This design was run with modified .lib files in place of the original ASAP7 PDK's. Gate delays, capacitances and power were changed (see the excerpt below), so these are not the results of the original ASAP7. The PDK's .lef, .gds and wire RC files are unchanged.

### src/rtl/spi_slave_rx.sv
// SPI slave receiver in the system clock domain: synchronises CS/SCK/MOSI, deserialises words in
// any SPI mode and bit order, and hands them downstream over a valid/ready handshake.
`timescale 1ns/1ps
module spi_slave_rx #(
    parameter int unsigned WORD_W      = 8,
    parameter int unsigned MSB_FIRST   = 0,
    parameter int unsigned CPOL        = 0,
    parameter int unsigned CPHA        = 0,
    parameter int unsigned SYNC_STAGES = 2
) (
    input  logic              clk_i,
    input  logic              rst_i,
    input  logic              cs_i,
    input  logic              sck_i,
    input  logic              mosi_i,
    output logic [WORD_W-1:0] rx_data_o,
    output logic              rx_valid_o,
    input  logic              rx_ready_i,
    output logic              rx_overrun_o,
    output logic              frame_active_o,
    output logic              frame_done_o,
    output logic              frame_partial_o,
    output logic [15:0]       word_count_o
);

    localparam int unsigned CntW       = $clog2(WORD_W);
    localparam logic        SckIdle    = 1'(CPOL);
    localparam bit          SampleRise = (CPOL == CPHA);

    typedef enum logic [0:0] {StIdle, StShift} state_e;

    logic [SYNC_STAGES-1:0] cs_sync_q, sck_sync_q, mosi_sync_q;
    logic                   cs_prev_q, sck_prev_q;

    state_e                 state_q;
    logic [CntW-1:0]        bit_cnt_q;
    logic [WORD_W-1:0]      shift_q, shift_d;
    logic [WORD_W-1:0]      rx_data_q;
    logic                   rx_valid_q, rx_overrun_q;
    logic                   frame_active_q, frame_done_q, frame_partial_q;
    logic [15:0]            word_count_q;

    logic cs_s, sck_s, mosi_s;
    logic cs_fall, cs_rise, sample_edge, word_done;

    // CS flops reset to the asserted level so a frame already running at reset release is ignored.
    always_ff @(posedge clk_i) begin
        if (rst_i) begin
            cs_sync_q   <= '0;
            sck_sync_q  <= {SYNC_STAGES{SckIdle}};
            mosi_sync_q <= '0;
            cs_prev_q   <= 1'b0;
            sck_prev_q  <= SckIdle;
        end else begin
            cs_sync_q   <= {cs_sync_q[SYNC_STAGES-2:0], cs_i};
            sck_sync_q  <= {sck_sync_q[SYNC_STAGES-2:0], sck_i};
            mosi_sync_q <= {mosi_sync_q[SYNC_STAGES-2:0], mosi_i};
            cs_prev_q   <= cs_sync_q[SYNC_STAGES-1];
            sck_prev_q  <= sck_sync_q[SYNC_STAGES-1];
        end
    end

    always_comb begin
        cs_s        = cs_sync_q[SYNC_STAGES-1];
        sck_s       = sck_sync_q[SYNC_STAGES-1];
        mosi_s      = mosi_sync_q[SYNC_STAGES-1];
        cs_fall     = cs_prev_q & ~cs_s;
        cs_rise     = ~cs_prev_q & cs_s;
        sample_edge = SampleRise ? (sck_s & ~sck_prev_q) : (~sck_s & sck_prev_q);
        word_done   = (bit_cnt_q == CntW'(WORD_W - 1));
        if (MSB_FIRST != 0) begin
            shift_d = {shift_q[WORD_W-2:0], mosi_s};
        end else begin
            shift_d = {mosi_s, shift_q[WORD_W-1:1]};
        end
    end

    always_ff @(posedge clk_i) begin
        if (rst_i) begin
            state_q         <= StIdle;
            bit_cnt_q       <= '0;
            shift_q         <= '0;
            rx_data_q       <= '0;
            rx_valid_q      <= 1'b0;
            rx_overrun_q    <= 1'b0;
            frame_active_q  <= 1'b0;
            frame_done_q    <= 1'b0;
            frame_partial_q <= 1'b0;
            word_count_q    <= '0;
        end else begin
            frame_done_q <= 1'b0;
            if (rx_valid_q && rx_ready_i) begin
                rx_valid_q <= 1'b0;
            end
            case (state_q)
                StIdle: begin
                    if (cs_fall) begin
                        state_q        <= StShift;
                        bit_cnt_q      <= '0;
                        shift_q        <= '0;
                        word_count_q   <= '0;
                        rx_overrun_q   <= 1'b0;
                        frame_active_q <= 1'b1;
                    end
                end
                StShift: begin
                    // A CS rise in the same cycle as a sample edge ends the frame; the edge is dropped.
                    if (cs_rise) begin
                        state_q         <= StIdle;
                        frame_active_q  <= 1'b0;
                        frame_done_q    <= 1'b1;
                        frame_partial_q <= (bit_cnt_q != '0);
                    end else if (sample_edge) begin
                        shift_q <= shift_d;
                        if (word_done) begin
                            bit_cnt_q <= '0;
                            if (word_count_q != 16'hFFFF) begin
                                word_count_q <= word_count_q + 16'd1;
                            end
                            if (!rx_valid_q || rx_ready_i) begin
                                rx_data_q  <= shift_d;
                                rx_valid_q <= 1'b1;
                            end else begin
                                rx_overrun_q <= 1'b1;
                            end
                        end else begin
                            bit_cnt_q <= bit_cnt_q + 1'b1;
                        end
                    end
                end
                default: state_q <= StIdle;
            endcase
        end
    end

    assign rx_data_o       = rx_data_q;
    assign rx_valid_o      = rx_valid_q;
    assign rx_overrun_o    = rx_overrun_q;
    assign frame_active_o  = frame_active_q;
    assign frame_done_o    = frame_done_q;
    assign frame_partial_o = frame_partial_q;
    assign word_count_o    = word_count_q;

endmodule
### config.mk
export PLATFORM = asap7
export DESIGN_NAME = spi_slave_rx
export DESIGN_NICKNAME = d
export VERILOG_FILES = /design/src/rtl/spi_slave_rx.sv
export SDC_FILE = /design/constraint.sdc
export NUM_CORES = 1
export LEC_CHECK = 0
export ABC_AREA = 1
export BC_NLDM_LIB_FILES = /design/modified/asap7sc7p5t_AO_RVT_FF_nldm_211120.lib /design/modified/asap7sc7p5t_INVBUF_RVT_FF_nldm_220122.lib /design/modified/asap7sc7p5t_OA_RVT_FF_nldm_211120.lib /design/modified/asap7sc7p5t_SIMPLE_RVT_FF_nldm_211120.lib /design/modified/asap7sc7p5t_SEQ_RVT_FF_nldm_220123.lib
export BUFFER_PORTS_ARGS = -buffer_cell BUFx2_ASAP7_75t_R
export CORE_MARGIN = 0.75
export CORE_UTILIZATION = 39
export CORNER = BC
export CTS_CLUSTER_SIZE = 24
export DETAILED_ROUTE_END_ITERATION = 10
export GPL_TIMING_DRIVEN = 1
export MAX_ROUTING_LAYER = M5
export PLACE_DENSITY = 0.67
export SLEW_MARGIN = 20
export SYNTH_ARGS = -nofsm -noshare
export SYNTH_HDL_FRONTEND = slang
export SYNTH_SLANG_ARGS = --single-unit
### constraint.sdc
# times in ps, capacitances in fF
create_clock -name clk_i -period 695 [get_ports clk_i]
set_clock_uncertainty 15 [all_clocks]
set_input_delay 69.5 -clock clk_i [delete_from_list [all_inputs] [get_ports clk_i]]
set_output_delay 69.5 -clock clk_i [all_outputs]
set_load 1 [all_outputs]
### asap7_excerpts/config.mk
# From asap7/config.mk (excerpt)
# The design's config.mk overrides what is set with ?=.
export DONT_USE_CELLS          = *x1p*_ASAP7* *xp*_ASAP7*
export DONT_USE_CELLS          += SDF* ICG*
export IO_PLACER_H             ?= M4
export IO_PLACER_V             ?= M5
export MIN_ROUTING_LAYER       ?= M2
export MIN_CLK_ROUTING_LAYER   ?= M4
export MAX_ROUTING_LAYER       ?= M7
### asap7_excerpts/tech.lef
# From asap7/lef/asap7_tech_1x_201209.lef (excerpt)
LAYER M2
  TYPE ROUTING ;
  DIRECTION HORIZONTAL ;
  WIDTH 0.018 ;
  PITCH 0.045 0.036 ;
END M2
LAYER M3
  TYPE ROUTING ;
  DIRECTION VERTICAL ;
  PITCH 0.036 ;
  WIDTH 0.018 ;
END M3
LAYER M4
  TYPE ROUTING ;
  DIRECTION HORIZONTAL ;
  PITCH 0.048 ;
  WIDTH 0.024 ;
END M4
LAYER M5
  TYPE ROUTING ;
  DIRECTION VERTICAL ;
  PITCH 0.048 ;
  WIDTH 0.024 ;
END M5
LAYER M6
  TYPE ROUTING ;
  DIRECTION HORIZONTAL ;
  PITCH 0.064 ;
  WIDTH 0.032 ;
END M6
LAYER M7
  TYPE ROUTING ;
  DIRECTION VERTICAL ;
  PITCH 0.064 ;
  WIDTH 0.032 ;
  TYPE ROUTING ;
  DIRECTION VERTICAL ;
END M7
# From asap7/lef/asap7sc7p5t_28_R_1x_220121a.lef (excerpt)
SITE asap7sc7p5t
  CLASS CORE ;
  SIZE 0.054 BY 0.270 ;
END asap7sc7p5t
### asap7_excerpts/setRC.tcl
# From asap7/setRC.tcl (excerpt)
# kohm/um and fF/um, for estimates until the routed wires are extracted.
set_layer_rc -layer M2 -resistance 4.62311E-02 -capacitance 1.84542E-01
set_layer_rc -layer M3 -resistance 3.63251E-02 -capacitance 1.53955E-01
set_layer_rc -layer M4 -resistance 2.03083E-02 -capacitance 1.89434E-01
set_layer_rc -layer M5 -resistance 1.93005E-02 -capacitance 1.71593E-01
set_layer_rc -layer M6 -resistance 1.18619E-02 -capacitance 1.76146E-01
set_layer_rc -layer M7 -resistance 1.25311E-02 -capacitance 1.47030E-01
set_wire_rc -signal -resistance 3.23151E-02 -capacitance 1.73323E-01
set_wire_rc -clock -resistance 5.13971E-02 -capacitance 1.44549E-01
### asap7_excerpts/modified/cells.lib
/* Modified .lib (not the original ASAP7 values) */
/* Excerpt of the modified library that the flow read. Cells: for some kinds of gate, the type with
   the most instances after synthesis of the first run. Some cells of the worst setup path after
   synthesis of the first run are included. Delay tables are given for some arcs of that path, cut
   to the rows and columns near its slews and loads. Where several tables fit an arc's edges, the
   slowest sets its delay; tables that set no delay on this path are left out. The other tables are
   samples, cut to their first index points. Units and nominal conditions, the same in each file,
   are given once. Other cells, attributes and tables are omitted. */
/* /design/modified/asap7sc7p5t_AO_RVT_FF_nldm_211120.lib (modified) */
library (asap7sc7p5t_AO_RVT_FF_nldm_211120) {
  delay_model : table_lookup;
  capacitive_load_unit (1,ff);
  leakage_power_unit : "1pW";
  time_unit : "1ps";
  voltage_unit : "1V";
  nom_voltage : 0.77;
  lu_table_template (delay_template_7x7_x1) {
    variable_1 : input_net_transition;
    variable_2 : total_output_net_capacitance;
  }
  power_lut_template (power_template_7x7_x1) {
    variable_1 : input_transition_time;
    variable_2 : total_output_net_capacitance;
  }
  cell (AOI21x1_ASAP7_75t_R) {
    area : 0.11664;
    leakage_power () {
      value : 54.939;
    }
    pin (Y) {
      direction : output;
      function : "(!A1 * !B) + (!A2 * !B)";
      max_capacitance : 23.04;
      timing () {
        related_pin : "A2";
        timing_sense : negative_unate;
        timing_type : combinational;
        cell_rise (delay_template_7x7_x1) {
          index_1 ("20, 40");
          index_2 ("0.72, 1.44, 2.88");
          values ( \
            "11.0079, 13.2757, 17.4334", \
            "13.7144, 16.4617, 21.2997" \
          );
        }
      }
      internal_power () {
        related_pin : "B";
        when : "(!A1 * !A2)";
        rise_power (power_template_7x7_x1) {
          index_1 ("5, 10");
          index_2 ("0.36, 0.72, 1.44");
          values ( \
            "0.474208, 0.48119, 0.488446", \
            "0.466228, 0.470101, 0.476934" \
          );
        }
      }
    }
    pin (A1) {
      direction : input;
      capacitance : 1.33897;
      rise_capacitance : 1.32114;
      fall_capacitance : 1.33897;
    }
    pin (A2) {
      direction : input;
      capacitance : 1.17695;
      rise_capacitance : 1.17595;
      fall_capacitance : 1.17695;
    }
    pin (B) {
      direction : input;
      capacitance : 1.34095;
      rise_capacitance : 1.34095;
      fall_capacitance : 1.33826;
    }
  }
}
/* /design/modified/asap7sc7p5t_INVBUF_RVT_FF_nldm_220122.lib (modified) */
library (asap7sc7p5t_INVBUF_RVT_FF_nldm_211120) {
  lu_table_template (delay_template_7x7_x1) {
    variable_1 : input_net_transition;
    variable_2 : total_output_net_capacitance;
  }
  cell (BUFx6f_ASAP7_75t_R) {
    area : 0.1458;
    leakage_power () {
      value : 153.949;
    }
    pin (Y) {
      direction : output;
      function : "A";
      max_capacitance : 184.32;
      timing () {
        related_pin : "A";
        timing_sense : positive_unate;
        timing_type : combinational;
        cell_rise (delay_template_7x7_x1) {
          index_1 ("5, 10");
          index_2 ("2.88, 5.76");
          values ( \
            "10.5088, 12.1056", \
            "11.9899, 13.5786" \
          );
        }
      }
    }
    pin (A) {
      direction : input;
      capacitance : 1.53313;
      rise_capacitance : 1.53313;
      fall_capacitance : 1.52906;
    }
  }
  cell (INVx1_ASAP7_75t_R) {
    area : 0.04374;
    leakage_power () {
      value : 17.2866;
    }
    pin (Y) {
      direction : output;
      function : "!A";
      max_capacitance : 46.08;
    }
    pin (A) {
      direction : input;
      capacitance : 0.820459;
      rise_capacitance : 0.820414;
      fall_capacitance : 0.820459;
    }
  }
  cell (INVx6_ASAP7_75t_R) {
    area : 0.11664;
    pin (Y) {
      direction : output;
      function : "!A";
      max_capacitance : 368.64;
      timing () {
        related_pin : "A";
        timing_sense : negative_unate;
        timing_type : combinational;
        cell_rise (delay_template_7x7_x1) {
          index_1 ("40, 80");
          index_2 ("5.76, 11.52");
          values ( \
            "21.8249, 30.1731", \
            "29.2338, 40.4406" \
          );
        }
      }
    }
    pin (A) {
      direction : input;
      capacitance : 4.63984;
      rise_capacitance : 4.63984;
      fall_capacitance : 4.6371;
    }
  }
}
/* /design/modified/asap7sc7p5t_OA_RVT_FF_nldm_211120.lib (modified) */
library (asap7sc7p5t_OA_RVT_FF_nldm_211120) {
  lu_table_template (delay_template_7x7_x1) {
    variable_1 : input_net_transition;
    variable_2 : total_output_net_capacitance;
  }
  cell (OA22x2_ASAP7_75t_R) {
    area : 0.1458;
    leakage_power () {
      value : 56.5686;
    }
    pin (Y) {
      direction : output;
      function : "(A1 * B1) + (A1 * B2) + (A2 * B1) + (A2 * B2)";
      max_capacitance : 92.16;
    }
    pin (A1) {
      direction : input;
      capacitance : 0.696328;
      rise_capacitance : 0.687613;
      fall_capacitance : 0.696328;
    }
    pin (A2) {
      direction : input;
      capacitance : 0.740534;
      rise_capacitance : 0.740188;
      fall_capacitance : 0.740534;
    }
    pin (B1) {
      direction : input;
      capacitance : 0.642051;
      rise_capacitance : 0.642051;
      fall_capacitance : 0.641658;
    }
    pin (B2) {
      direction : input;
      capacitance : 0.704755;
      rise_capacitance : 0.704755;
      fall_capacitance : 0.697248;
    }
  }
  cell (OAI21x1_ASAP7_75t_R) {
    area : 0.11664;
    pin (Y) {
      direction : output;
      function : "(!A1 * !A2) + (!B)";
      max_capacitance : 46.08;
      timing () {
        related_pin : "B";
        timing_sense : negative_unate;
        timing_type : combinational;
        when : "(!A1 * A2)";
        cell_fall (delay_template_7x7_x1) {
          index_1 ("20, 40, 80");
          index_2 ("1.44, 2.88, 5.76");
          values ( \
            "13.4997, 17.5184, 24.3653", \
            "17.0272, 22.2607, 30.8421", \
            "21.3558, 28.3018, 39.3906" \
          );
        }
      }
    }
    pin (A1) {
      direction : input;
      capacitance : 1.4127;
      rise_capacitance : 1.4127;
      fall_capacitance : 1.39641;
    }
    pin (A2) {
      direction : input;
      capacitance : 1.22997;
      rise_capacitance : 1.22848;
      fall_capacitance : 1.22997;
    }
    pin (B) {
      direction : input;
      capacitance : 1.57193;
      rise_capacitance : 1.57123;
      fall_capacitance : 1.57193;
    }
  }
}
/* /design/modified/asap7sc7p5t_SIMPLE_RVT_FF_nldm_211120.lib (modified) */
library (asap7sc7p5t_SIMPLE_RVT_FF_nldm_250407) {
  lu_table_template (delay_template_7x7) {
    variable_1 : input_net_transition;
    variable_2 : total_output_net_capacitance;
  }
  power_lut_template (power_template_7x7) {
    variable_1 : input_transition_time;
    variable_2 : total_output_net_capacitance;
  }
  cell (AND2x2_ASAP7_75t_R) {
    area : 0.08748;
    cell_leakage_power : 52.092;
    leakage_power () {
      value : 52.092;
    }
    pin (Y) {
      direction : output;
      function : "(A * B)";
      max_capacitance : 92.16;
      timing () {
        related_pin : "A";
        timing_sense : positive_unate;
        timing_type : combinational;
        cell_rise (delay_template_7x7) {
          index_1 ("5, 10, 20");
          index_2 ("1.44, 2.88, 5.76");
          values ( \
            "21.1101, 24.7248, 30.9601", \
            "22.5192, 26.1304, 32.3575", \
            "25.0338, 28.6642, 34.9098" \
          );
        }
      }
    }
    pin (A) {
      direction : input;
      capacitance : 0.712564;
      rise_capacitance : 0.712564;
      fall_capacitance : 0.698337;
    }
    pin (B) {
      direction : input;
      capacitance : 0.727034;
      rise_capacitance : 0.725935;
      fall_capacitance : 0.727034;
    }
  }
  cell (NAND2x1_ASAP7_75t_R) {
    area : 0.08748;
    cell_leakage_power : 36.5114;
    leakage_power () {
      value : 36.5114;
    }
    pin (Y) {
      direction : output;
      function : "(!A) + (!B)";
      max_capacitance : 46.08;
      timing () {
        related_pin : "B";
        timing_sense : negative_unate;
        timing_type : combinational;
        cell_fall (delay_template_7x7) {
          index_1 ("40, 80, 160");
          index_2 ("0.72, 1.44");
          values ( \
            "13.5208, 18.4169", \
            "15.7386, 22.0638", \
            "16.9258, 25.4436" \
          );
        }
      }
    }
    pin (A) {
      direction : input;
      capacitance : 1.26241;
      rise_capacitance : 1.26241;
      fall_capacitance : 1.22301;
    }
    pin (B) {
      direction : input;
      capacitance : 1.26424;
      rise_capacitance : 1.26236;
      fall_capacitance : 1.26424;
    }
  }
  cell (NOR2x1_ASAP7_75t_R) {
    area : 0.08748;
    cell_leakage_power : 16.973;
    leakage_power () {
      value : 16.973;
    }
    pin (Y) {
      direction : output;
      function : "(!A * !B)";
      max_capacitance : 46.08;
      internal_power () {
        related_pin : "B";
        rise_power (power_template_7x7) {
          index_1 ("5, 10, 20");
          index_2 ("0.72, 1.44");
          values ( \
            "1.02569, 1.04939", \
            "0.999333, 1.01899", \
            "0.994676, 1.00465" \
          );
        }
      }
    }
    pin (A) {
      direction : input;
      capacitance : 1.13302;
      rise_capacitance : 1.09486;
      fall_capacitance : 1.13302;
    }
    pin (B) {
      direction : input;
      capacitance : 1.14836;
      rise_capacitance : 1.14836;
      fall_capacitance : 1.14632;
    }
  }
  cell (NOR2x2_ASAP7_75t_R) {
    area : 0.1458;
    pin (Y) {
      direction : output;
      function : "(!A * !B)";
      max_capacitance : 92.16;
      timing () {
        related_pin : "B";
        timing_sense : negative_unate;
        timing_type : combinational;
        cell_rise (delay_template_7x7) {
          index_1 ("20, 40");
          index_2 ("2.88, 5.76");
          values ( \
            "13.2419, 18.194", \
            "16.7715, 23.254" \
          );
        }
      }
    }
    pin (A) {
      direction : input;
      capacitance : 2.19264;
      rise_capacitance : 2.12033;
      fall_capacitance : 2.19264;
    }
    pin (B) {
      direction : input;
      capacitance : 2.31564;
      rise_capacitance : 2.31564;
      fall_capacitance : 2.31125;
    }
  }
  cell (OR2x2_ASAP7_75t_R) {
    area : 0.08748;
    cell_leakage_power : 69.4194;
    leakage_power () {
      value : 69.4194;
    }
    pin (Y) {
      direction : output;
      function : "(A) + (B)";
      max_capacitance : 92.16;
      timing () {
        related_pin : "A";
        timing_sense : positive_unate;
        timing_type : combinational;
        cell_rise (delay_template_7x7) {
          index_1 ("5, 10");
          index_2 ("1.44, 2.88");
          values ( \
            "22.2826, 25.9568", \
            "24.7173, 28.382" \
          );
        }
      }
    }
    pin (A) {
      direction : input;
      capacitance : 0.763578;
      rise_capacitance : 0.74681;
      fall_capacitance : 0.763578;
    }
    pin (B) {
      direction : input;
      capacitance : 0.760816;
      rise_capacitance : 0.760816;
      fall_capacitance : 0.760056;
    }
  }
  cell (XOR2x2_ASAP7_75t_R) {
    area : 0.16038;
    cell_leakage_power : 123.022;
    leakage_power () {
      value : 123.022;
    }
    pin (Y) {
      direction : output;
      function : "(A * !B) + (!A * B)";
      max_capacitance : 92.16;
      timing () {
        related_pin : "A";
        timing_sense : non_unate;
        timing_type : combinational;
        cell_rise (delay_template_7x7) {
          index_1 ("5, 10");
          index_2 ("1.44, 2.88, 5.76");
          values ( \
            "25.3486, 28.1855, 33.0148", \
            "26.9587, 29.8002, 34.6286" \
          );
        }
      }
    }
    pin (A) {
      direction : input;
      capacitance : 1.43399;
      rise_capacitance : 1.32296;
      fall_capacitance : 1.43399;
    }
    pin (B) {
      direction : input;
      capacitance : 1.55771;
      rise_capacitance : 1.55771;
      fall_capacitance : 1.54829;
    }
  }
}
/* /design/modified/asap7sc7p5t_SEQ_RVT_FF_nldm_220123.lib (modified) */
library (asap7sc7p5t_SEQ_RVT_FF_nldm_220123) {
  lu_table_template (delay_template_7x7) {
    variable_1 : input_net_transition;
    variable_2 : total_output_net_capacitance;
  }
  power_lut_template (passive_power_template_7x1) {
    variable_1 : input_transition_time;
  }
  cell (DFFHQNx1_ASAP7_75t_R) {
    area : 0.2916;
    leakage_power () {
      value : 55.7583;
    }
    pin (QN) {
      direction : output;
      function : "IQN";
      max_capacitance : 46.08;
      timing () {
        related_pin : "CLK";
        timing_sense : non_unate;
        timing_type : rising_edge;
        cell_fall (delay_template_7x7) {
          index_1 ("5, 10, 20");
          index_2 ("2.88, 5.76, 11.52");
          values ( \
            "56.5291, 68.5787, 88.6762", \
            "58.6092, 70.6574, 90.735", \
            "62.2947, 74.3468, 94.4656" \
          );
        }
      }
    }
    pin (CLK) {
      direction : input;
      capacitance : 0.694273;
      rise_capacitance : 0.688207;
      fall_capacitance : 0.694273;
      internal_power () {
        when : "(!D * !QN)";
        fall_power (passive_power_template_7x1) {
          index_1 ("5, 10, 20");
          values ( \
            "0.905123, 0.897817, 0.891314" \
          );
        }
      }
    }
    pin (D) {
      direction : input;
      capacitance : 0.826395;
      rise_capacitance : 0.826395;
      fall_capacitance : 0.82361;
    }
    ff (IQN,IQNN) {
      clocked_on : "CLK";
      next_state : "!D";
    }
  }
}
The following results are with the modified .lib, not the original.
* Use of the excerpt's cells after synthesis of the first run
** Cells by type
- NOR2x1 :: number 55, total area 4.811 µm²
- DFFHQNx1 :: number 48, total area 13.997 µm²
- INVx1 :: number 42, total area 1.837 µm²
- AOI21x1 :: number 29, total area 3.383 µm²
- NAND2x1 :: number 24, total area 2.100 µm²
- OA22x2 :: number 7, total area 1.021 µm²
- OAI21x1 :: number 6, total area 0.700 µm²
- NOR2x2 :: number 4, total area 0.583 µm²
- AND2x2 :: number 4, total area 0.350 µm²
- BUFx6f :: number 3, total area 0.437 µm²
- XOR2x2 :: number 2, total area 0.321 µm²
- INVx6 :: number 1, total area 0.117 µm²
- OR2x2 :: number 1, total area 0.087 µm²
- other types (16) :: number 55, total area 6.969 µm²
- all cells :: number 281, total area 36.712 µm²

* Cell delays on the worst setup path before layout of the first run
No wires, ideal clock.
** Start of the path
- Path kind :: reg-to-reg
- Clock arrival at the launching flip-flop :: 0.0 ps
** Arcs
- DFFHQNx1 :: pins CLK->QN, transitions rise->fall, slew at the input 0.0 ps, output load 6.58 fF, cell delay 69.3 ps
- INVx6 :: pins A->Y, transitions fall->rise, slew at the input 57.1 ps, output load 8.61 fF, cell delay 29.7 ps
- OAI21x1 :: pins B->Y, transitions rise->fall, slew at the input 36.6 ps, output load 3.49 fF, cell delay 23.2 ps
- NOR2x2 :: pins B->Y, transitions fall->rise, slew at the input 30.9 ps, output load 3.85 fF, cell delay 17.1 ps
- OAI21x1 :: pins A2->Y, transitions rise->fall, slew at the input 22.4 ps, output load 6.74 fF, cell delay 25.0 ps
- AOI211x1 :: pins B->Y, transitions fall->rise, slew at the input 40.5 ps, output load 8.69 fF, cell delay 50.1 ps
- NAND2x1 :: pins B->Y, transitions rise->fall, slew at the input 85.5 ps, output load 1.18 fF, cell delay 19.9 ps
- AOI21x1 :: pins A2->Y, transitions fall->rise, slew at the input 31.2 ps, output load 0.83 fF, cell delay 12.9 ps
** End of the path
- Arrival time :: 247.3 ps
- Data required time :: 661.0 ps
- Setup slack :: 413.7 ps

The following results are with the modified .lib, not the original.
==> results of run 1 <==
==> per-stage QoR <==
step / cells / total power [mW] / utilization (%) / hold slack, ps
detailed placement: 374 / 0.149 / 43.9 / 30.1
floorplan: 281 / 0.148 / - / 29.3
global route: 384 / 0.233 / 45.4 / 15.0
global placement: 374 / 0.149 / 43.9 / 29.9
finish: 384 / 0.228 / 45.4 / 17.5
CTS: 382 / 0.229 / 45.1 / 17.1
==> cell families after synthesis <==
group | after synthesis | synth area share (%)
AOI/OAI and AO/OA | 73 | 25.3
and+or+nand+nor | 102 | 26.8
buffers and inverters | 56 | 8.90
DFF | 48 | 38.1
xor gates and xnor gates | 2 | 0.874
==> worst min path at each step <==
| stage | from | to | slack (ps) | cells past startpoint |
|---|---|---|---|---|
| 3_5_place_dp | cs_sync_q[0] | cs_sync_q[1] | 30 | 1 |
| 2_1_floorplan | cs_sync_q[0] | cs_sync_q[1] | 29 | 1 |
| 3_3_place_gp | cs_sync_q[0] | cs_sync_q[1] | 30 | 1 |
| 5_1_grt | cs_i | cs_sync_q[0] | 15 | 2 |
| 4_1_cts | cs_i | cs_sync_q[0] | 17 | 2 |
| 6_report | cs_i | cs_sync_q[0] | 17 | 2 |
==> power by group through the flow <==
stage	Combinational [mW]	Clock, mW	Sequential [mW]
floorplan	0.0128	0	0.136
global placement	0.0133	0	0.136
detailed placement	0.0134	0	0.136
CTS	0.0134	0.0846	0.131
global route	0.0139	0.0877	0.131
finish	0.0133	0.0840	0.131
==> registers in the layout, indices dropped and copies added, names as in the netlist, 2 cells and up <==
name,cells
mosi_sync_q,2
sck_sync_q,2
rx_data_o,8
cs_sync_q,2
shift_q,7
bit_cnt_q,3
word_count_o,16
==> cell usage after synthesis, drive strengths merged <==
| master | n | area [um2] |
|---|---|---|
| AND2 | 4 | 0.350 |
| AND3 | 4 | 0.350 |
| AO21 | 13 | 1.14 |
| AO31 | 8 | 1.87 |
| AO32 | 1 | 0.117 |
| AOI21 | 29 | 3.38 |
| AOI211 | 1 | 0.175 |
| AOI22 | 1 | 0.146 |
| BUF | 11 | 1.15 |
| DFFHQN | 48 | 14.0 |
| INV | 45 | 2.11 |
| NAND2 | 27 | 2.54 |
| NAND3 | 1 | 0.160 |
| NOR2 | 59 | 5.39 |
| NOR3 | 6 | 0.962 |
| OA21 | 5 | 0.510 |
| OA211 | 2 | 0.233 |
| OA22 | 7 | 1.02 |
| OAI21 | 6 | 0.700 |
| OR2 | 1 | 0.0875 |
| XOR2 | 2 | 0.321 |
==> cell type report <==
class	instances	area, um2
sequential	48	14.0
fill	473	49.9
multi-input combinational	177	19.4
clock inverter	2	0.408
timing repair buffer	36	2.77
clock buffer	6	0.685
inverter	45	2.11
tap	70	2.04
==> critical path, stage by stage, from the launching register on <==
cell	delay (ps)
DFFHQNx1	118
INVx6	45
OAI21x1	28
NOR2x2	18
AND3x1	114
OA21x2	44
==> metal layers <==
metal	routed length [um]	part of all wire, %
M7	0	0
M6	0	0
M5	13	2.3
M4	25	4.5
M3	248	45
M2	265	48
==> flow_summary.json, run 1 <==
{
  "p_comb_share_pct": 5.8,
  "tightest_slew_ps": 209,
  "cts.sinks": 48,
  "hold_buffers": 0,
  "grtUsagem4_pct": 1.69,
  "grt_overflow": 0,
  "synth_nets": 287,
  "drt_iter0_drc": 38,
  "crit_end": "rx_valid_o",
  "drt_pass1_iterations": 2,
  "ff2ff_path_depth": 5,
  "globalRoutem2Util_pct": 14.8,
  "die_area_um2": 125,
  "power_frac_clock_pct": 36.8,
  "grt_pass1_wl_um": 949,
  "hold_path.class": "in2reg",
  "path_clk_slew_ps": 42,
  "period_minus_slack_ps": 400,
  "swShare_pct": 24.5,
  "setup_slack_ps": 295,
  "numPortBuffers": 34,
  "die_h_um": 11.2,
  "worstSetupEndpointType": "register",
  "internal_power_mw": 0.172,
  "worst-setup-path-type": "reg2reg",
  "clk_latency_ps": 45,
  "clock.fmax_ghz": 2.50,
  "io_pins": 35,
  "place_area_um2": 40.1,
  "finalHoldViolCount": 0,
  "floorplan.rows": 35,
  "use_m3_pct": 10.6,
  "htree_levels": 2,
  "vias_per_cell": 5.73,
  "seq_area_frac_synth_pct": 38.1,
  "switchingPower_mw": 0.0560,
  "start_kind": "register",
  "rrSetupSlack_ps": 295,
  "cap_viol_max_count": 0,
  "final_cell_mix": "NOR2x1 (55), DFFHQNx1 (48), INVx1 (42)",
  "yosysWarnings": 1,
  "dpl.hpwl_um": 410,
  "clockBufferDepth": 2,
  "p_leak_nw": 11.8,
  "critPathMaxFanout": 17,
  "layout_commonest_cell": "NOR2x1",
  "preCtsSetupSlack_ps": 299,
  "antenna_cells": 0,
  "timing.rr.start": "state_q",
  "fp.coreArea_um2": 91.3,
  "cts_buffers": 5,
  "grt_use_total_pct": 7.60,
  "gp_congestion": 0.546,
  "ctsResizeCount": 0,
  "start_util_pct": 40.2,
  "fin_nets": 319,
  "period_share_pct": 57.6,
  "drc": 0,
  "setup_violations": 0,
  "die_w_um": 11.2,
  "area_growth_pct": 12.9,
  "fin_area_um2": 41.5,
  "cp-startpoint": "state_q",
  "clockRootBuffer": "BUFx2",
  "reg2reg_to": "rx_valid_o",
  "power_frac_seq_pct": 57.4,
  "tns_ps": 0,
  "ir_drop_uv": 1690,
  "grt_pass1_vias": 2148,
  "status": "finished, final reports clean",
  "required_ps": 712,
  "slew_headroom_pct": 34.7,
  "postSynthCellCount": 281,
  "top_usage_layer": "M2",
  "ant_nets": 0,
  "postCtsSetupRepairBufs": 0,
  "synth-seq-cells": 48,
  "drive_gt1_share_pct": 26.4,
  "syn_avg_cell_area_um2": 0.131,
  "rsz0062_at_grt": "no",
  "synth_cell_types": 29,
  "grt_start_max_net_pins": 35,
  "via_count": 2199,
  "worstPathArrival_ps": 417,
  "drt-total-wl_um": 554,
  "cts_tree": "built",
  "synth_area_um2": 36.7,
  "powerDensity_mw_per_mm2": 5510,
  "slew_violations": 0,
  "routedWlPerCell_um": 1.44
}
Power figures use the tool's default switching activity.
==> run 2, diff against run 1 <==
--- a/config.mk
+++ b/config.mk
@@ -15,7 +15,7 @@
 export DETAILED_ROUTE_END_ITERATION = 10
 export GPL_TIMING_DRIVEN = 1
 export MAX_ROUTING_LAYER = M5
-export PLACE_DENSITY = 0.67
+export PLACE_DENSITY = 0.69
 export SLEW_MARGIN = 20
 export SYNTH_ARGS = -nofsm -noshare
 export SYNTH_HDL_FRONTEND = slang
==> constraint.sdc (replaced) <==
# times in ps, capacitances in fF
create_clock -name clk_i -period 350 [get_ports clk_i]
set_clock_uncertainty 15 [all_clocks]
set_input_delay 35 -clock clk_i [delete_from_list [all_inputs] [get_ports clk_i]]
set_output_delay 35 -clock clk_i [all_outputs]
set_load 1 [all_outputs]
The following results are with the modified .lib, not the original.
==> run 2 against run 1 <==
Net effect: clock-buffer cell count stayed put; utilization is 0.49 points higher; total power increased by 99%; highest routed layer unchanged; fmax is 31% higher.
==> flow_summary.json, run 2 (synthesis results as in run 1) <==
{
  "rrSetupSlack_ps": 44,
  "wl_m3_um": 245,
  "drc": 0,
  "die_w_um": 11.2,
  "ir_drop_uv": 3100,
  "hold_path.class": "in2reg",
  "tns_ps": 0,
  "use_m3_pct": 10.5,
  "final_cell_mix": "NOR2x1 (55), DFFHQNx1 (48), BUFx2 (46)",
  "drt-total-wl_um": 549,
  "clockRootBuffer": "BUFx2",
  "vias_per_cell": 5.63,
  "setup_violations": 0,
  "critPathMaxFanout": 10,
  "fin_hold_ws_ps": 3.09,
  "drive_gt1_share_pct": 28.7,
  "required_ps": 365,
  "slew_violations": 0,
  "grt_use_total_pct": 7.53,
  "preCtsSetupSlack_ps": 51.0,
  "ctsResizeCount": 0,
  "top_usage_layer": "M2",
  "clk_latency_ps": 45,
  "ant_nets": 0,
  "cap_viol_max_count": 0,
  "drt_pass1_iterations": 3,
  "gp_congestion": 0.574,
  "path_clk_slew_ps": 42,
  "slew_headroom_pct": 61.0,
  "clockBufferDepth": 2,
  "die_area_um2": 125,
  "fp.coreArea_um2": 91.3,
  "start_kind": "register",
  "area_growth_pct": 14.2,
  "die_h_um": 11.2,
  "finalPower_mw": 0.455,
  "period_minus_slack_ps": 306,
  "cts_buffers": 5,
  "rsz0062_at_grt": "no",
  "wl_m4_um": 33,
  "grt_start_max_net_pins": 34,
  "layout_commonest_cell": "NOR2x1",
  "globalRoutem2Util_pct": 14.4,
  "setup_slack_ps": 43.9,
  "p_leak_nw": 11.9,
  "grtUsagem4_pct": 1.66,
  "numPortBuffers": 34,
  "dpl.hpwl_um": 410,
  "worstPathArrival_ps": 321,
  "clock.fmax_ghz": 3.27,
  "period_share_pct": 87.5,
  "cts.sinks": 48,
  "tightest_slew_ps": 125,
  "worst-setup-path-type": "reg2reg",
  "grt_pass1_vias": 2191,
  "drt-m2-wl_um": 254,
  "routedWlPerCell_um": 1.39,
  "largest_register_ffs": 16,
  "start_util_pct": 40.2,
  "htree_levels": 2,
  "floorplan.rows": 35,
  "worstSetupEndpointType": "register",
  "drt_iter0_drc": 53,
  "powerDensity_mw_per_mm2": 10900,
  "cts_tree": "built",
  "finalHoldViolCount": 0,
  "fin_nets": 329,
  "io_pins": 35,
  "grt_overflow": 0,
  "status": "finished, final reports clean",
  "via_count": 2220,
  "grt_pass1_wl_um": 945,
  "antenna_cells": 0,
  "post-route-util_pct": 45.9
}
-- run 2: cell count changes in the layout (fill, tap and decap cells not counted) --
cell and delta:
CKINVDCx5p33 -1, BUFx6f -2, INVx4 -1, INVx5 +2, BUFx3 +5, BUFx2 +7
-- run 2: routing by layer --
| layer | part of all wire (%) | vias to the layer above |
|---|---|---|
| M1 | - | 975 |
| M6 | 0 | 0 |
| M3 | 45 | 78 |
| M2 | 46 | 1148 |
| M5 | 2.7 | 0 |
| M7 | 0 | - |
| M4 | 6.0 | 19 |
-- run 2: path summary, 6_finish.rpt --
path / startpoint / endpoint / cells past startpoint
worst max-delay path: cs_prev_q / word_count_o[3] / 8
worst min-delay path: rx_ready_i / rx_valid_o / 4
worst max register to register: cs_prev_q / word_count_o[3] / 8
worst min register to register: mosi_sync_q[0] / mosi_sync_q[1] / 1
-- run 2: area by class of cell --
cell class	instances	area [um2]
Clock buffer	6	0.685
Clock inverter	2	0.204
Sequential cell	48	14.0
Inverter	45	2.11
Fill cell	444	49.4
Tap cell	70	2.04
Multi-Input combinational cell	177	19.4
Timing Repair Buffer	46	3.43
-- run 2: power by group --
part / total [mW] / internal, mW / switching [mW] / leakage [nW]
Clock: 0.166 / 0.0722 / 0.0940 / 0.407
Combinational: 0.0295 / 0.0147 / 0.0148 / 8.57
Sequential: 0.260 / 0.258 / 0.00205 / 2.92
-- run 2: stage by stage --
step / instance area [um2] / std cells
after global placement: 40.5 / 379
after detailed placement: 40.5 / 379
after CTS: 41.9 / 394
after floorplan: 36.7 / 281
after global routing: 41.9 / 394
final: 41.9 / 394
-- run 2: critical path: stages (launching register included) --
cell      delay, ps
DFFHQNx1         79
INVx5            20
NAND2x2          27
NOR2x2           19
OAI21x1          35
AOI21x1          31
BUFx3            27
AO21x1           22
AOI21x1          10
-- run 2: what timing repair did --
item                                    CTS  global route
endpoints found under the hold margin     4             0
hold buffers                              7             0
endpoints found under the setup margin    0             0
setup buffers                             0             0
==> run 3, diff against run 2 <==
--- a/config.mk
+++ b/config.mk
@@ -9,13 +9,13 @@
 export BC_NLDM_LIB_FILES = /design/modified/asap7sc7p5t_AO_RVT_FF_nldm_211120.lib /design/modified/asap7sc7p5t_INVBUF_RVT_FF_nldm_220122.lib /design/modified/asap7sc7p5t_OA_RVT_FF_nldm_211120.lib /design/modified/asap7sc7p5t_SIMPLE_RVT_FF_nldm_211120.lib /design/modified/asap7sc7p5t_SEQ_RVT_FF_nldm_220123.lib
 export BUFFER_PORTS_ARGS = -buffer_cell BUFx2_ASAP7_75t_R
 export CORE_MARGIN = 0.75
-export CORE_UTILIZATION = 39
+export CORE_UTILIZATION = 53
 export CORNER = BC
 export CTS_CLUSTER_SIZE = 24
 export DETAILED_ROUTE_END_ITERATION = 10
 export GPL_TIMING_DRIVEN = 1
 export MAX_ROUTING_LAYER = M5
-export PLACE_DENSITY = 0.69
+export PLACE_DENSITY = 0.86
 export SLEW_MARGIN = 20
 export SYNTH_ARGS = -nofsm -noshare
 export SYNTH_HDL_FRONTEND = slang
The following results are with the modified .lib, not the original.
==> run 3 against run 2 <==
Net effect: worst hold slack better by 0.46 ps; critical path depth decreased by 1; design area increased by 0.42%; first-iteration DRC count down 42%; setup slack got worse by 0.25 ps; sequential power hardly changed; utilization rose by 17 points; final cell count is 2.5% lower; via count is 3.6% higher; wire length shrank 1.8%; clock power is 22% higher; non-clock buffer count is the same; critical path type unchanged; critical endpoint is now word_count_o[10]; largest power group unchanged.
==> flow_summary.json, run 3 (synthesis results as in run 1) <==
{
  "status": "finished, final reports clean",
  "floorplan.rows": 30,
  "clk_latency_ps": 45,
  "clockRootBuffer": "BUFx2",
  "regArea_um2": 14.0,
  "critPathMaxFanout": 7,
  "vias_per_cell": 5.99,
  "cts_tree": "built",
  "clock.fmax_ghz": 3.26,
  "worstPathArrival_ps": 321,
  "fin_hold_ws_ps": 3.55,
  "gp_congestion": 0.624,
  "area_growth_pct": 14.7,
  "postCtsSetupRepairBufs": 0,
  "die_h_um": 9.82,
  "ir_drop_uv": 4110,
  "start_kind": "register",
  "grt_overflow": 0,
  "powerDensity_mw_per_mm2": 11700,
  "fin_nets": 329,
  "clockBufferDepth": 2,
  "die_area_um2": 96.5,
  "cts_buffers": 5,
  "layout_commonest_cell": "NOR2x1",
  "drc": 0,
  "drt_pass1_iterations": 3,
  "grt_start_max_net_pins": 34,
  "slew_headroom_pct": 60.6,
  "cts.sinks": 48,
  "die_w_um": 9.82,
  "tns_ps": 0,
  "drive_gt1_share_pct": 28.7,
  "ctsResizeCount": 0,
  "numPortBuffers": 34,
  "io_pins": 35,
  "worst-setup-path-type": "reg2reg",
  "grt_pass1_vias": 2154,
  "dpl.hpwl_um": 405,
  "cap_viol_max_count": 0,
  "grt_use_total_pct": 9.43,
  "rsz0062_at_grt": "no",
  "largest_register_ffs": 16,
  "start_util_pct": 54.5,
  "finalHoldViolCount": 0,
  "htree_levels": 2,
  "via_count": 2299,
  "worstSetupEndpointType": "register",
  "antenna_cells": 0,
  "final_cell_mix": "NOR2x1 (55), DFFHQNx1 (48), BUFx2 (46)",
  "grt_pass1_wl_um": 928,
  "slew_violations": 0,
  "drt_iter0_drc": 31,
  "tightest_slew_ps": 126,
  "hold_buffers": 7,
  "required_ps": 365,
  "multi_input_area_um2": 19.4,
  "p_leak_nw": 12.1,
  "ant_nets": 0,
  "fillCellCount": 361,
  "fp.coreArea_um2": 67.4,
  "hold_path.class": "in2reg",
  "period_minus_slack_ps": 306,
  "drt-total-wl_um": 539,
  "period_share_pct": 87.5,
  "routedWlPerCell_um": 1.40,
  "path_clk_slew_ps": 42,
  "setup_violations": 0
}
-- run 3: power breakdown --
part           total, mW  internal (mW)  switching, mW  leakage, nW
combinational     0.0294         0.0146         0.0148         8.57
sequential         0.260          0.258        0.00214         2.92
clock              0.202          0.108         0.0941        0.574
total              0.491          0.380          0.111         12.1
-- run 3: per-stage QoR --
stage | power (mW) | std cells | cell area [um2] | util [%] | worst slack [ps]
finish | 0.491 | 384 | 42.1 | 62.5 | 43.7
floorplan | 0.295 | 281 | 36.7 | - | 68.7
detailed placement | 0.296 | 369 | 40.2 | 59.7 | 51.3
CTS | 0.494 | 384 | 42.1 | 62.5 | 44.2
global route | 0.500 | 384 | 42.1 | 62.5 | 29.9
global placement | 0.296 | 369 | 40.2 | 59.7 | 55.4
-- run 3: path summary, 6_finish.rpt --
| kind | startpoint | to | slack [ps] | cells past startpoint |
|---|---|---|---|---|
| setup reg to reg | state_q | word_count_o[10] | 44 | 7 |
| hold / removal | rx_ready_i | rx_valid_o | 4 | 4 |
| setup / recovery | state_q | word_count_o[10] | 44 | 7 |
| hold reg to reg | cs_sync_q[0] | cs_sync_q[1] | 33 | 1 |
-- run 3: critical path, stage by stage, from the launching register on --
cell and delay [ps]:
DFFHQNx1 82, INVx6 31, OAI21x1 25, NOR2x2 18, OAI21x1 27, AOI211x1 56
NAND2x1 21, AOI21x1 14
-- run 3: area by class of cell --
class | count | share of cell area, %
Clock inverter | 1 | 0.831
Tap cell | 60 | 4.16
Inverter | 45 | 5.02
Clock buffer | 7 | 2.39
Sequential cell | 48 | 33.3
Timing Repair Buffer | 46 | 8.14
Multi-Input combinational cell | 177 | 46.2
-- run 3: routing by layer --
metal	routed length (um)	track usage, %	vias up
M7	0	-	-
M6	0	-	0
M5	13	2.00	0
M4	31	1.87	20
M3	256	14.0	93
M2	237	17.4	1211
M1	-	-	975
